==> config.mk <==
export PLATFORM = ihp-sg13g2
export DESIGN_NAME = usb_fs_in_arb_seq_flat
export DESIGN_NICKNAME = d
export VERILOG_FILES = /design/src/rtl/usb_fs_in_arb_seq_if.sv /design/src/rtl/usb_fs_in_arb_seq.sv /design/src/flat_wrapper.sv
export SDC_FILE = /design/constraint.sdc
export NUM_CORES = 1
export LEC_CHECK = 0
export BUFFER_PORTS_ARGS = -buffer_cell sg13g2_buf_2
export CAP_MARGIN = 0
export CORE_AREA = 20 20 83 86
export CTS_CLUSTER_DIAMETER = 40
export DETAILED_ROUTE_END_ITERATION = 8
export DIE_AREA = 0 0 103 106
export REMOVE_ABC_BUFFERS = 1
export SYNTH_ARGS = -nofsm -noshare
export SYNTH_HDL_FRONTEND = slang
export SYNTH_SLANG_ARGS = --single-unit
==> constraint.sdc <==
create_clock -name i_clk -period 0.8 [get_ports i_clk]
set_input_delay 0.16 -clock i_clk [delete_from_list [all_inputs] [get_ports i_clk]]
set_output_delay 0.16 -clock i_clk [all_outputs]
set_load 0.05 [all_outputs]
==> src/rtl/usb_fs_in_arb_seq_if.sv <==
// rtl/usb_fs_in_arb_seq_if.sv - IN-endpoint buffer arbitration bus between endpoints and IN protocol engine
interface usb_fs_in_arb_seq_if #(
  parameter int NUM_IN_EPS = 1
);
  localparam int IDX_W = (NUM_IN_EPS > 1) ? $clog2(NUM_IN_EPS) : 1;

  logic [NUM_IN_EPS-1:0]   in_ep_req;
  logic [NUM_IN_EPS-1:0]   in_ep_grant;
  logic [NUM_IN_EPS-1:0]   in_ep_data_put;
  logic [8*NUM_IN_EPS-1:0] in_ep_data;
  logic [NUM_IN_EPS-1:0]   in_ep_data_done;
  logic                    arb_in_ep_data_put;
  logic [7:0]              arb_in_ep_data;
  logic                    arb_in_ep_data_done;
  logic [IDX_W-1:0]        arb_grant_idx;
  logic                    arb_busy;

  modport master (
    output in_ep_req, in_ep_data_put, in_ep_data, in_ep_data_done,
    input  in_ep_grant, arb_in_ep_data_put, arb_in_ep_data, arb_in_ep_data_done,
    input  arb_grant_idx, arb_busy
  );

  modport slave (
    input  in_ep_req, in_ep_data_put, in_ep_data, in_ep_data_done,
    output in_ep_grant, arb_in_ep_data_put, arb_in_ep_data, arb_in_ep_data_done,
    output arb_grant_idx, arb_busy
  );
endinterface

==> src/rtl/usb_fs_in_arb_seq.sv <==
// rtl/usb_fs_in_arb_seq.sv - packet-locked IN buffer arbiter; USB_IN_ARB_ROUND_ROBIN_EN selects rotating priority
module usb_fs_in_arb_seq #(
  parameter int NUM_IN_EPS      = 1,
  parameter int MAX_HOLD_CYCLES = 255
) (
  input  logic                i_clk,
  input  logic                i_reset_n,
  usb_fs_in_arb_seq_if.slave  io_arb
);
  localparam int IDX_W  = (NUM_IN_EPS > 1) ? $clog2(NUM_IN_EPS) : 1;
  localparam int HOLD_W = (MAX_HOLD_CYCLES > 0) ? $clog2(MAX_HOLD_CYCLES + 1) : 1;
  localparam logic [HOLD_W-1:0] HOLD_MAX = HOLD_W'(MAX_HOLD_CYCLES);
  localparam logic [IDX_W-1:0]  IDX_LAST = IDX_W'(NUM_IN_EPS - 1);

  typedef enum logic [1:0] {
    ST_IDLE    = 2'd0,
    ST_GRANT   = 2'd1,
    ST_RELEASE = 2'd2
  } state_t;

  state_t                r_state;
  logic [NUM_IN_EPS-1:0] r_grant;
  logic [IDX_W-1:0]      r_idx;
  logic [IDX_W-1:0]      r_ptr;
  logic [HOLD_W-1:0]     r_hold;

  logic                  w_put;
  logic [7:0]            w_data;
  logic                  w_done;
  logic                  w_req;
  logic                  w_found;
  logic [IDX_W-1:0]      w_win_idx;
  logic                  w_timeout;
  logic                  w_release;

  // Grant is one-hot, so OR-ing over the granted bit is the gated mux.
  always_comb begin
    w_put  = 1'b0;
    w_data = 8'h00;
    w_done = 1'b0;
    w_req  = 1'b0;
    for (int i = 0; i < NUM_IN_EPS; i++) begin
      if (r_grant[i]) begin
        w_put  = io_arb.in_ep_data_put[i];
        w_data = io_arb.in_ep_data[8*i +: 8];
        w_done = io_arb.in_ep_data_done[i];
        w_req  = io_arb.in_ep_req[i];
      end
    end
  end

  always_comb begin
    w_found   = 1'b0;
    w_win_idx = '0;
    for (int k = 0; k < NUM_IN_EPS; k++) begin
      int j;
      j = (int'(r_ptr) + k) % NUM_IN_EPS;
      if (!w_found && io_arb.in_ep_req[j]) begin
        w_found   = 1'b1;
        w_win_idx = IDX_W'(j);
      end
    end
  end

  assign w_timeout = (MAX_HOLD_CYCLES != 0) && (r_hold == HOLD_MAX);
  assign w_release = !w_req || w_done || w_timeout;

  always_ff @(posedge i_clk) begin
    if (!i_reset_n) begin
      r_state <= ST_IDLE;
      r_grant <= '0;
      r_idx   <= '0;
      r_ptr   <= '0;
      r_hold  <= '0;
    end else begin
      case (r_state)
        ST_IDLE: begin
          if (w_found) begin
            r_state <= ST_GRANT;
            for (int i = 0; i < NUM_IN_EPS; i++) begin
              r_grant[i] <= (w_win_idx == IDX_W'(i));
            end
            r_idx  <= w_win_idx;
            r_hold <= '0;
          end
        end
        ST_GRANT: begin
          if (w_release) begin
            r_state <= ST_RELEASE;
            r_grant <= '0;
          end
          if (w_put) begin
            r_hold <= '0;
          end else if (r_hold != HOLD_MAX) begin
            r_hold <= r_hold + 1'b1;
          end
        end
        ST_RELEASE: begin
          r_state <= ST_IDLE;
`ifdef USB_IN_ARB_ROUND_ROBIN_EN
          r_ptr <= (r_idx == IDX_LAST) ? '0 : r_idx + 1'b1;
`else
          r_ptr <= '0;
`endif
        end
        default: begin
          r_state <= ST_IDLE;
          r_grant <= '0;
        end
      endcase
    end
  end

  assign io_arb.in_ep_grant         = r_grant;
  assign io_arb.arb_in_ep_data_put  = w_put;
  assign io_arb.arb_in_ep_data      = w_data;
  assign io_arb.arb_in_ep_data_done = w_done;
  assign io_arb.arb_grant_idx       = r_idx;
  assign io_arb.arb_busy            = (r_state != ST_IDLE);
endmodule

==> src/flat_wrapper.sv <==
// flat-port wrapper written by rule: the top's interface ports become plain ports
module usb_fs_in_arb_seq_flat 
#(
  parameter int NUM_IN_EPS      = 1,
  parameter int MAX_HOLD_CYCLES = 255
)
  (i_clk, i_reset_n, io_arb_in_ep_req, io_arb_in_ep_data_put, io_arb_in_ep_data, io_arb_in_ep_data_done, io_arb_in_ep_grant, io_arb_arb_in_ep_data_put, io_arb_arb_in_ep_data, io_arb_arb_in_ep_data_done, io_arb_arb_grant_idx, io_arb_arb_busy);
  usb_fs_in_arb_seq_if #(.NUM_IN_EPS(NUM_IN_EPS)) io_arb_i ();
  input  logic i_clk;
  input  logic i_reset_n;
  input wire logic [$bits(io_arb_i.in_ep_req)-1:0] io_arb_in_ep_req;
  input wire logic [$bits(io_arb_i.in_ep_data_put)-1:0] io_arb_in_ep_data_put;
  input wire logic [$bits(io_arb_i.in_ep_data)-1:0] io_arb_in_ep_data;
  input wire logic [$bits(io_arb_i.in_ep_data_done)-1:0] io_arb_in_ep_data_done;
  output wire logic [$bits(io_arb_i.in_ep_grant)-1:0] io_arb_in_ep_grant;
  output wire logic [$bits(io_arb_i.arb_in_ep_data_put)-1:0] io_arb_arb_in_ep_data_put;
  output wire logic [$bits(io_arb_i.arb_in_ep_data)-1:0] io_arb_arb_in_ep_data;
  output wire logic [$bits(io_arb_i.arb_in_ep_data_done)-1:0] io_arb_arb_in_ep_data_done;
  output wire logic [$bits(io_arb_i.arb_grant_idx)-1:0] io_arb_arb_grant_idx;
  output wire logic [$bits(io_arb_i.arb_busy)-1:0] io_arb_arb_busy;
  assign io_arb_i.in_ep_req = io_arb_in_ep_req;
  assign io_arb_i.in_ep_data_put = io_arb_in_ep_data_put;
  assign io_arb_i.in_ep_data = io_arb_in_ep_data;
  assign io_arb_i.in_ep_data_done = io_arb_in_ep_data_done;
  assign io_arb_in_ep_grant = io_arb_i.in_ep_grant;
  assign io_arb_arb_in_ep_data_put = io_arb_i.arb_in_ep_data_put;
  assign io_arb_arb_in_ep_data = io_arb_i.arb_in_ep_data;
  assign io_arb_arb_in_ep_data_done = io_arb_i.arb_in_ep_data_done;
  assign io_arb_arb_grant_idx = io_arb_i.arb_grant_idx;
  assign io_arb_arb_busy = io_arb_i.arb_busy;
  usb_fs_in_arb_seq #(.NUM_IN_EPS(NUM_IN_EPS), .MAX_HOLD_CYCLES(MAX_HOLD_CYCLES)) u_core (.i_clk(i_clk), .i_reset_n(i_reset_n), .io_arb(io_arb_i));
endmodule
==> Word-level counts from Yosys, hierarchy flattened <==
Index checks and enable logic that the tools add are counted.
Widths: inputs -> output; s select.
{ "op_classes": {"addsub": 1, "n_eq_ne": 7, "mux": 15, "bitwise_logic": 1, "reduce_logical": 9} }
{ "op_table": {"columns": ["operator", "count"], "rows": [
  ["$mux 8", 4],
  ["$pmux 8 s2", 1],
  ["$add 8x1->8 const B", 1],
  ["$eq 8x8->1 const B", 1],
  ["$ne 8x8->1 const B", 1],
  ["$mux 1", 6],
  ["$reduce_and 3->1", 2],
  ["$mux 2", 2],
  ["$ne 2x1->1 const B", 2],
  ["$pmux 2 s2", 1],
  ["$reduce_bool 2->1", 2],
  ["$ne 3x2->1 const B", 1],
  ["$pmux 1 s3", 1],
  ["$eq 2x1->1 const B", 1],
  ["$eq 2x2->1 const B", 1],
  ["$logic_not 2->1", 1],
  ["$logic_or 1x1->1", 2],
  ["$reduce_and 2->1", 1],
  ["$logic_not 1->1", 1],
  ["$not 1->1", 1]
]} }
{ "word_totals": {"regBits": 11, "input_bits": 13, "out_inout_bits": 13, "wordCells": 36} }

==> Depth between registers and ports, before layout <==
Gate-level depths: netlist of the first run.
{ "depth": {"depth_word": 6, "mapped_depth": 5, "ltp_nobuf": 4} }

==> Worst setup path before layout of the first run <==
OpenSTA, ideal clock, no wires.
{ "synth_timing": {"kind": "register to register", "start": "register u_core.r_grant (netlist: u_core.io_arb.in_ep_grant)", "end": "register u_core.r_hold[0]", "setup_time_ns": 0.131, "arrival_ns": 0.922, "required_ns": 0.669, "setup_slack_ns": -0.253, "stages_incl_launch_ff": 5, "n_path_buf": 0, "synth_period_minus_slack_ns": 1.053, "cell_sequence": "dfrbpq_1 > and2_1 > a22oi_1 > nand2_1 > nor3_1"} }
{ "synth_via": {"elab_chain_len": 3, "word_cells_on_any_way": 5, "cone_classes": "1 x eq/ne; 3 x mux; 1 x reduce/logical"} }
{ "synth_lines": {"columns": ["item", "line", "source"], "rows": [
  ["from (decl)", "usb_fs_in_arb_seq.sv:22", "logic [NUM_IN_EPS-1:0] r_grant;"],
  ["from (signal, indexed assignment)", "usb_fs_in_arb_seq.sv:81", "r_grant[i] <= (w_win_idx == IDX_W'(i));"],
  ["$mux 1 (*)", "usb_fs_in_arb_seq.sv:43", "if (r_grant[i]) begin"],
  ["net io_arb_arb_in_ep_data_put", "flat_wrapper.sv:16", "output wire logic [$bits(io_arb_i.arb_in_ep_data_put)-1:0] io_arb_arb_in_ep_data_put;"],
  ["$ne 3x2->1 (no source line) / $mux 8 (equally long branches)", null, null],
  ["$reduce_and 3->1 (no source line) / $pmux 8 s2 (equally long branches)", null, null],
  ["to (signal assigned)", "usb_fs_in_arb_seq.sv:95", "r_hold <= r_hold + 1'b1;"],
  ["to (decl)", "usb_fs_in_arb_seq.sv:25", "logic [HOLD_W-1:0] r_hold;"]
]} }
The timed path passes the listed nets; every way through them passes the cells marked *.
A chain may end at the register's enable or synchronous reset.

==> Final worst setup path of the first run <==
{ "layout_timing": {"start": "register u_core.r_hold[1]", "end": "register u_core.r_hold[6]"} }
{ "layout_via": {"elab_chain_len": 4, "word_cells_on_any_way": 7, "cone_classes": "1 x add/sub; 2 x eq/ne; 3 x mux; 1 x reduce/logical"} }
{ "layout_lines": {"columns": ["item", "line", "source"], "rows": [
  ["$add 8x1->8", "usb_fs_in_arb_seq.sv:95", null],
  ["$mux 8", "usb_fs_in_arb_seq.sv:94", "end else if (r_hold != HOLD_MAX) begin"],
  ["$mux 8", "usb_fs_in_arb_seq.sv:92", "if (w_put) begin"],
  ["$pmux 8 s2", "usb_fs_in_arb_seq.sv:76", "case (r_state)"]
]} }
Several ways; a longest one is shown, not always the timed one. The select of a mux whose other input is x is not followed.

==> results of run 1 <==
[flip-flops by register name (all words and copies together), names as in the netlist]
signal                     flops
u_core.r_hold                  8
u_core.io_arb.in_ep_grant      1
u_core.r_state                 2
[worst paths after layout]
path                                                     from                             end  slack (ns)
worst max-delay path            u_core.r_hold[1]$_SDFFE_PN0P_   u_core.r_hold[6]$_SDFFE_PN0P_       -0.11
worst min-delay path                                i_reset_n  u_core.r_state[1]$_SDFFE_PN0P_        0.16
worst min register to register  u_core.r_hold[7]$_SDFFE_PN0P_   u_core.r_hold[7]$_SDFFE_PN0P_        0.37
worst max register to register  u_core.r_hold[1]$_SDFFE_PN0P_   u_core.r_hold[6]$_SDFFE_PN0P_       -0.11
[layout make-up]
| type | instances | share of cell area |
|---|---|---|
| repair buffers | 57 | 0.348 |
| tie cells | 12 | 0.0428 |
| inverters | 5 | 0.0143 |
| multi-input cells | 57 | 0.311 |
| clock inverters | 1 | 0.00267 |
| clock buffers | 3 | 0.0134 |
| flip-flops and latches | 11 | 0.267 |
[cells by family after synthesis]
logic type / share of synthesized area
buffers and inverters: 0.0361
flip-flops: 0.466
AND/OR/NAND/NOR: 0.399
other: 0.0126
AO/OA/AOI/OAI: 0.0863
[routing by layer]
metal	GRT usage	up-vias	routed length, um
Metal1	-	400	-
Metal2	0.137	334	2200
Metal3	0.0398	18	806
Metal4	0	0	105
Metal5	0	-	0
[through the flow]
| step | util | std cells | setup WS (ns) |
|---|---|---|---|
| after floorplan | - | 85 | -0.320 |
| after global placement | 0.430 | 131 | -0.0940 |
| after detailed placement | 0.430 | 131 | -0.122 |
| after CTS | 0.532 | 146 | -0.108 |
| after global routing | 0.539 | 146 | -0.155 |
| final | 0.539 | 146 | -0.114 |
[Yosys cell counts (all sizes together)]
master | instances | area share
and2 | 11 | 0.086
nor4 | 1 | 0.019
tielo | 1 | 0.0063
and3 | 4 | 0.044
a22oi | 2 | 0.019
nand2b | 1 | 0.0078
nand2 | 4 | 0.025
tiehi | 1 | 0.0063
buf | 2 | 0.013
nand3b | 2 | 0.022
nor2b | 3 | 0.024
nand3 | 2 | 0.016
a221oi | 1 | 0.013
and4 | 3 | 0.038
inv | 5 | 0.024
nand4 | 2 | 0.019
nor2 | 7 | 0.044
nor3 | 7 | 0.055
dfrbpq | 11 | 0.47
a21oi | 7 | 0.055
[critical path, cell delays in order, from the launching register on]
cell and delay [ns]:
dfrbpq_1 0.20, nand4_1 0.15, nor4_2 0.16, buf_2 0.13
and4_1 0.14, nor3_1 0.04
[what timing repair did]
item | in CTS | in global routing
setup buffers | 12 | 2
endpoints found under the setup margin | 23 | 23
resized for setup | 48 | 8
hold endpoints to repair | 0 | 0
pin swaps | 15 | 9
hold buffers | 0 | 0
[power groups by stage]
stage	Sequential [mW]	Clock, mW	Combinational [mW]
2_1_floorplan	0.787	0	0.108
3_5_place_dp	0.777	0	0.207
3_3_place_gp	0.777	0	0.206
6_report	0.764	0.198	0.302
5_1_grt	0.763	0.223	0.320
4_1_cts	0.763	0.204	0.291
==> run_results.csv, run 1 <==
group,metric,value,unit
outcome,status,"finished, violations left",
outcome,violations,"setup timing",
logic_synthesis,syn_inst,77,
power_and_ir_drop,switching_power,0.280,mW
logic_synthesis,ys_types,20,
power_and_ir_drop,power.internal,0.984,mW
cells_and_area,fraction_of_final_layout_cells_with_drive_strength_greater_than_1,0.438,
timing,hold_viol,0,
timing,period_share,1.14,
die,boundaryPins,26,
critical_path,worstPathArrival,0.98,ns
timing,fmax,1090,MHz
worst_hold_path,hold_path.class,"input port to flop",
clock_tree,cts_sinks,11,
cells_and_area,fillers,212,
clock_tree,cts_tree,"done",
grt,grt_max_degree,9,
cells_and_area,post-route-cell-area,2040,um2
logic_synthesis,flip_flop_and_latch_count_after_synthesis,11,
die,core-area,3770,um2
critical_path,worst-path-max-fanout,4,
clock_tree,cts_buffer_depth,2,
power_and_ir_drop,leak,127,nW
die,tap-cell-count,0,
timing,final_number_of_max_transition_violations,0,
power_and_ir_drop,report.power.total,1.26,mW
cells_and_area,area_delta_synth_final,76.1,%
timing,post-route-worst-setup-slack,-0.114,ns
cells_and_area,multi_input_comb_area,633,um2
drt,vias_per_cell,5.15,
power_and_ir_drop,power.combinational.fraction,0.239,
logic_synthesis,netlist_area,1160,um2
grt,wire_length_of_the_first_global_routing_pass,4.75,mm
die,die_width,103,um
timing,relative_max_transition_margin,0.927,
placement,placed_area,1620,um2
placement,io_buffer_count,24,
drt,wl_per_cell,21.3,um
power_and_ir_drop,vdd.ir_drop.worst,8.55,mV
clock_tree,cts_inserted_buffers,3,
grt,global_route.overflow_total,0,
power_and_ir_drop,seqPwrFrac,0.605,
clock_tree,cts-root-buf,"buf_2",
placement,final_hpwl_from_detailed_placement,2.27,mm
cells_and_area,mostFrequentLayoutCell,"buf_2",
timing,fin_worst_hold_slack,0.161,ns
drt,drt_iter0_markers,85,
clock_tree,clk_pin_slew,0.07,ns
critical_path,startpoint_type,"flop",
logic_synthesis,synth_seq_area_share,0.466,
timing,max_clock_skew,0.00798,ns
die,fp-row-count,16,
timing,drv_fanout,0,
clock_tree,worstSkewPairLatency,0.17,ns
power_and_ir_drop,powerDensity,621,nW/um2
cells_and_area,layout_common_cells,"27 x buf_2, 17 x buf_1, 15 x buf_8",
logic_synthesis,syn_area_per_cell,15.0,um2
die,initial_utilization,0.306,
timing,max_slew.worst_pin.slew,0.184,ns
timing,min_period,0.914,ns
cells_and_area,final_net_count,160,
critical_path,r2r.worst_path.cells,5,
drt,ant_nets,0,
cells_and_area,antenna_diode_count,0,
die,overall_die_area,10900,um2
drt,drcViolationCount,0,
drt,num_vias,752,
die,die_height,106,um
grt,grt_antenna_before_repair,0,
power_and_ir_drop,power_frac_clock,0.156,
worst_hold_path,hold_path_depth,3,
critical_path,data_required_time_of_the_critical_path,0.87,ns
placement,place_congestion,0.453,
critical_path,kind_of_critical_path,"flop to flop",
logic_synthesis,synth_warnings,1,
drt,detail_route.wirelength,3.11,mm
timing,finalSetupTns,-1.27,ns
run,drv.max_cap_violation_count,0,
drt,detailedRoute.firstPassIterationCount,4,
cells_and_area,layout.area.seq,544,um2
grt,grt_usage,0.0403,
critical_path,setup.worst_path.end_class,"flop",
timing,setup_violations,22,
grt,first_global_vias,715,
timing,grt_setup_unrepaired,"yes",
power_and_ir_drop,sw_frac_of_total,0.221,
clock_tree,cts-htree-levels,1,
No activity file was read; power rests on OpenSTA's default activity.
==> run 2, diff against run 1 <==
--- a/config.mk
+++ b/config.mk
@@ -8,6 +8,7 @@
 export BUFFER_PORTS_ARGS = -buffer_cell sg13g2_buf_2
 export CAP_MARGIN = 0
 export CORE_AREA = 20 20 83 86
+export CTS_BUF_LIST = sg13g2_buf_8
 export CTS_CLUSTER_DIAMETER = 40
 export DETAILED_ROUTE_END_ITERATION = 8
 export DIE_AREA = 0 0 103 106
==> run 2 against run 1 <==
The flow still finishes with violations (setup timing). Register-to-register slack gained 0.03 ns. Final area decreased by 1.3%. Routed wire length rose by 1.4%. Highest routed layer unchanged.
==> run_results.csv, run 2 (synthesis gave the netlist of run 1 again) <==
group,metric,value,unit
grt,grt_usage,0.0389,
clock_tree,worstSkewPairLatency,0.13,ns
die,boundaryPins,26,
cells_and_area,largest_register_ff_count,8,
worst_hold_path,hp-start,"i_reset_n",
worst_hold_path,hold_path_depth,3,
cells_and_area,post-route-cell-area,2010,um2
critical_path,setup.worst_path.end_class,"flop",
critical_path,data_required_time_of_the_critical_path,0.81,ns
clock_tree,cts-root-buf,"buf_8",
cells_and_area,registers.top_by_ff_count,"u_core.r_hold",
cells_and_area,antenna_diode_count,0,
clock_tree,cts_inserted_buffers,3,
power_and_ir_drop,switching_power,0.297,mW
critical_path,setup.worst_path.start,"u_core.r_hold[3]$_SDFFE_PN0P_",
cells_and_area,final_net_count,157,
cells_and_area,fraction_of_final_layout_cells_with_drive_strength_greater_than_1,0.413,
grt,grt_max_degree,9,
critical_path,reg2reg_setup_slack,-0.09,ns
timing,setup_violations,15,
drt,num_vias,754,
timing,fmax,1130,MHz
clock_tree,cts_sinks,11,
drt,drt_iter0_markers,49,
timing,drv_fanout,0,
run,drv.max_cap_violation_count,0,
placement,placed_area,1620,um2
timing,fin_worst_hold_slack,0.217,ns
cells_and_area,post_layout_nonfiller_instances,143,
critical_path,worstReg2RegEnd,"u_core.r_hold[6]$_SDFFE_PN0P_",
critical_path,startpoint_type,"flop",
timing,hold_viol,0,
die,overall_die_area,10900,um2
grt,metal3_usage,0.0388,
grt,grt_antenna_before_repair,0,
placement,io_buffer_count,24,
critical_path,timing.rr.start,"u_core.r_hold[3]$_SDFFE_PN0P_",
timing,relative_max_transition_margin,0.940,
timing,max_clock_skew,0.00172,ns
grt,global_route.overflow_total,0,
power_and_ir_drop,powerDensity,738,nW/um2
placement,pre_cts_slack,-0.122,ns
die,die_width,103,um
grt,use_metal2,0.131,
placement,dpl_cells,131,
power_and_ir_drop,sw_frac_of_total,0.201,
power_and_ir_drop,power.internal,1.18,mW
grt,use_metal4,0,
cells_and_area,area_delta_synth_final,73.8,%
placement,place_congestion,0.453,
critical_path,worstPathArrival,0.90,ns
drt,drcViolationCount,0,
die,die_height,106,um
die,initial_utilization,0.306,
clock_tree,clk_pin_slew,0.03,ns
worst_hold_path,hold_path.class,"input port to flop",
grt,grt-busiest-layer,"Metal2",
grt,first_global_vias,700,
clock_tree,cts_buffer_depth,2,
critical_path,r2r.worst_path.cells,5,
timing,min_period,0.887,ns
power_and_ir_drop,leak,127,nW
timing,max_slew.worst_pin.slew,0.149,ns
power_and_ir_drop,power.combinational.fraction,0.193,
timing,post-route-worst-setup-slack,-0.0873,ns
drt,detail_route.wirelength,3.15,mm
drt,detailedRoute.firstPassIterationCount,4,
die,tap-cell-count,0,
outcome,status,"finished, violations left",
power_and_ir_drop,power_frac_clock,0.283,
die,core-area,3770,um2
power_and_ir_drop,seqPwrFrac,0.524,
critical_path,kind_of_critical_path,"flop to flop",
outcome,violations,"setup timing",
timing,grt_setup_unrepaired,"yes",
placement,final_hpwl_from_detailed_placement,2.27,mm
clock_tree,cts-hold-fix-buffers,0,
power_and_ir_drop,vdd.ir_drop.worst,5.88,mV
drt,ant_nets,0,
power_and_ir_drop,report.power.total,1.48,mW
die,fp-row-count,16,
drt,wl_per_cell,22.0,um
timing,final_number_of_max_transition_violations,0,
grt,wire_length_of_the_first_global_routing_pass,4.53,mm
drt,vias_per_cell,5.27,
cells_and_area,layout_common_cells,"22 x buf_2, 17 x buf_1, 15 x buf_8",
timing,period_share,1.11,
clock_tree,cts-htree-levels,1,
critical_path,worstSetupEndpoint,"u_core.r_hold[6]$_SDFFE_PN0P_",
cells_and_area,mostFrequentLayoutCell,"buf_2",
clock_tree,cts_tree,"done",
critical_path,worst-path-max-fanout,4,
## run 2: per-layer routing
layer,vias to the layer above,routed length [um]
Metal5,-,0
Metal4,0,130
Metal3,23,842
Metal2,335,2180
Metal1,396,-
## run 2: worst min-delay path by stage
stage	end	slack [ns]
global route	u_core.r_state[1]$_SDFFE_PN0P_	0.21
CTS	u_core.r_state[1]$_SDFFE_PN0P_	0.20
finish	u_core.r_state[1]$_SDFFE_PN0P_	0.22
global placement	u_core.r_state[1]$_SDFFE_PN0P_	0.34
floorplan	u_core.r_state[1]$_SDFFE_PN0P_	0.24
detailed placement	u_core.r_state[1]$_SDFFE_PN0P_	0.34
## run 2: per-stage QoR
stage,TNS [ns],util
floorplan,-3.02,-
global placement,-0.644,0.430
detailed placement,-0.729,0.430
CTS,-0.781,0.493
global route,-1.30,0.532
finish,-0.625,0.532
## run 2: critical path, stage by stage, from the launching register on
cell and delay, ns:
dfrbpq_1 0.18, nand4_1 0.14, nor4_2 0.16, buf_2 0.13
and4_1 0.14, nor3_1 0.04
## run 2: area by class of cell
| cell class | instances | area, um2 |
|---|---|---|
| timing repair buffer | 54 | 650 |
| fill | 219 | 1770 |
| clock buffer | 3 | 70.8 |
| tie | 12 | 87.1 |
| sequential | 11 | 548 |
| multi-input combinational | 57 | 619 |
| inverter | 5 | 29.0 |
| clock inverter | 1 | 5.44 |
## run 2: repair_timing
item                       in CTS  in global routing
pin swaps                      12                 12
setup buffers                   8                  2
setup endpoints to repair      21                 22
gates resized for setup        22                 25
## run 2: power by group through the flow
stage	Sequential [mW]	Combinational, mW	Clock, mW
2_1_floorplan	0.787	0.108	0
3_3_place_gp	0.777	0.206	0
3_5_place_dp	0.777	0.207	0
4_1_cts	0.774	0.247	0.430
5_1_grt	0.777	0.303	0.454
6_report	0.776	0.286	0.420
==> run 3, diff against run 2 <==
--- a/config.mk
+++ b/config.mk
@@ -13,6 +13,7 @@
 export DETAILED_ROUTE_END_ITERATION = 8
 export DIE_AREA = 0 0 103 106
 export REMOVE_ABC_BUFFERS = 1
+export SLEW_MARGIN = 0
 export SYNTH_ARGS = -nofsm -noshare
 export SYNTH_HDL_FRONTEND = slang
 export SYNTH_SLANG_ARGS = --single-unit
==> constraint.sdc (replaced) <==
create_clock -name i_clk -period 0.8 [get_ports i_clk]
set_input_delay 0.2 -clock i_clk [delete_from_list [all_inputs] [get_ports i_clk]]
set_output_delay 0.2 -clock i_clk [all_outputs]
set_load 0.05 [all_outputs]
==> run 3 against run 2 <==
Combinational power rose by 2%. Via count fell by 2.7%. Worst hold slack improved by 0.032 ns. Global-route usage rose by 0.39 points. Clock skew barely moved. Count of clock-buffer cells in the layout did not move. Critical endpoint is now u_core.r_hold[7]$_SDFFE_PN0P_. Largest power group unchanged. The flow still finishes with violations (setup timing). Final cell count rose by 2.1%. Routed wire length rose by 1.4%. Total power rose by 1.1%. Die area did not move.
==> run_results.csv, run 3 (synthesis gave the netlist of run 1 again) <==
group,metric,value,unit
clock_tree,cts-root-buf,"buf_8",
die,tap-cell-count,0,
grt,first_global_vias,725,
drt,route.layer.metal2.wl,2.23,mm
die,core-area,3770,um2
critical_path,r2r.worst_path.cells,5,
cells_and_area,antenna_diode_count,0,
timing,post-route-worst-setup-slack,-0.109,ns
drt,detail_route.wirelength,3.20,mm
cells_and_area,fillers,199,
cells_and_area,post-route-cell-area,2070,um2
cells_and_area,final_net_count,160,
power_and_ir_drop,sw_frac_of_total,0.206,
power_and_ir_drop,seqPwrFrac,0.519,
cells_and_area,largest_register_ff_count,8,
drt,drt_iter0_markers,64,
critical_path,kind_of_critical_path,"flop to flop",
timing,hold_viol,0,
clock_tree,cts_buffer_depth,2,
grt,wire_length_of_the_first_global_routing_pass,4.90,mm
grt,global_route.overflow_total,0,
outcome,status,"finished, violations left",
cells_and_area,share_of_the_core_filled_with_cells,0.550,
timing,drv_fanout,0,
die,die_width,103,um
worst_hold_path,hold_path_depth,3,
timing,period_share,1.14,
critical_path,startpoint_type,"flop",
clock_tree,cts_inserted_buffers,3,
timing,final_number_of_max_transition_violations,0,
power_and_ir_drop,leak,127,nW
cells_and_area,layout_common_cells,"27 x buf_2, 17 x buf_8, 16 x buf_1",
clock_tree,cts-htree-levels,1,
timing,fmax,1100,MHz
timing,max_clock_skew,0.00124,ns
power_and_ir_drop,power_frac_clock,0.287,
die,overall_die_area,10900,um2
timing,grt_setup_unrepaired,"yes",
drt,route.metal4.wl,63,um
die,initial_utilization,0.306,
power_and_ir_drop,report.power.total,1.50,mW
timing,setup_violations,20,
cells_and_area,registers.top_by_ff_count,"u_core.r_hold",
drt,vias_per_cell,5.03,
timing,relative_max_transition_margin,0.922,
grt,grt_usage,0.0429,
critical_path,data_required_time_of_the_critical_path,0.81,ns
clock_tree,worstSkewPairLatency,0.13,ns
timing,min_period,0.909,ns
placement,io_buffer_count,24,
critical_path,worst-path-max-fanout,6,
power_and_ir_drop,power.internal,1.19,mW
drt,drcViolationCount,0,
drt,wl_per_cell,21.9,um
placement,final_hpwl_from_detailed_placement,2.24,mm
drt,detailedRoute.firstPassIterationCount,4,
critical_path,setup.worst_path.end_class,"flop",
critical_path,worstPathArrival,0.91,ns
power_and_ir_drop,switching_power,0.308,mW
cells_and_area,fraction_of_final_layout_cells_with_drive_strength_greater_than_1,0.473,
cells_and_area,area_delta_synth_final,79.4,%
power_and_ir_drop,powerDensity,723,nW/um2
drt,metal3WireLength,903,um
placement,dpl_cells,133,
drt,num_vias,734,
power_and_ir_drop,power.combinational.fraction,0.194,
grt,grt_max_degree,9,
die,die_height,106,um
grt,grt_antenna_before_repair,0,
drt,ant_nets,0,
clock_tree,cts_sinks,11,
clock_tree,clk_pin_slew,0.03,ns
cells_and_area,post_layout_nonfiller_instances,146,
clock_tree,cts-hold-fix-buffers,0,
clock_tree,cts_tree,"done",
placement,placed_area,1630,um2
timing,max_slew.worst_pin.slew,0.194,ns
outcome,violations,"setup timing",
cells_and_area,mostFrequentLayoutCell,"buf_2",
power_and_ir_drop,vdd.ir_drop.worst,4.64,mV
die,boundaryPins,26,
run,drv.max_cap_violation_count,0,
timing,finalSetupTns,-0.710,ns
placement,place_congestion,0.453,
die,fp-row-count,16,
worst_hold_path,hold_path.class,"input port to flop",
==> run 3: changes by cell type in the layout (fill, tap and decap cells not counted), sizes merged <==
| cell | previous run | this run |
|---|---|---|
| buf | 57 | 60 |
==> run 3: layout make-up <==
class                      instances  area (um2)  share of cell area
inverter                           5        29.0              0.0140
sequential                        11         550               0.265
clock buffer                       3        70.8              0.0341
timing repair buffer              57         691               0.333
multi-input combinational         57         640               0.309
clock inverter                     1        5.44             0.00262
tie                               12        87.1              0.0420
==> run 3: timing repair <==
| action | CTS | global route |
|---|---|---|
| setup buffers | 7 | 2 |
| pin swaps | 14 | 12 |
| gates resized for setup | 41 | 15 |
| endpoints found under the setup margin | 21 | 23 |
==> run 3: power by group through the flow <==
| stage | logic [mW] | clock network, mW | registers [mW] |
|---|---|---|---|
| global route | 0.309 | 0.461 | 0.779 |
| finish | 0.291 | 0.430 | 0.778 |
| floorplan | 0.108 | 0 | 0.787 |
| detailed placement | 0.201 | 0 | 0.778 |
| global placement | 0.200 | 0 | 0.777 |
| CTS | 0.273 | 0.437 | 0.773 |
==> run 3: metrics by stage <==
step           setup slack, ns  hold WS (ns)
3_5_place_dp            -0.135         0.362
3_3_place_gp           -0.0975         0.356
2_1_floorplan           -0.320         0.273
5_1_grt                 -0.170         0.247
4_1_cts                 -0.105         0.239
6_report                -0.109         0.248
==> run 3: final timing paths <==
path                                                     from                              to  slack, ns
worst max-delay path            u_core.r_hold[3]$_SDFFE_PN0P_   u_core.r_hold[7]$_SDFFE_PN0P_      -0.11
worst min-delay path                                i_reset_n  u_core.r_state[1]$_SDFFE_PN0P_       0.25
worst max register to register  u_core.r_hold[3]$_SDFFE_PN0P_   u_core.r_hold[7]$_SDFFE_PN0P_      -0.11
worst min register to register  u_core.r_hold[4]$_SDFFE_PN0P_   u_core.r_hold[4]$_SDFFE_PN0P_       0.37
==> run 3: per-layer routing <==
metal | part of all wire | GRT usage | vias up
Metal1 | - | - | 400
Metal4 | 0.020 | 0 | 0
Metal5 | 0 | 0 | -
Metal2 | 0.70 | 0.144 | 328
Metal3 | 0.28 | 0.0431 | 6
==> run 3: critical path, stage by stage (launching register included) <==
cell and delay, ns:
dfrbpq_1 0.18, nand4_1 0.14, nor4_2 0.13, buf_2 0.13, nand3_1 0.12, a21oi_2 0.08
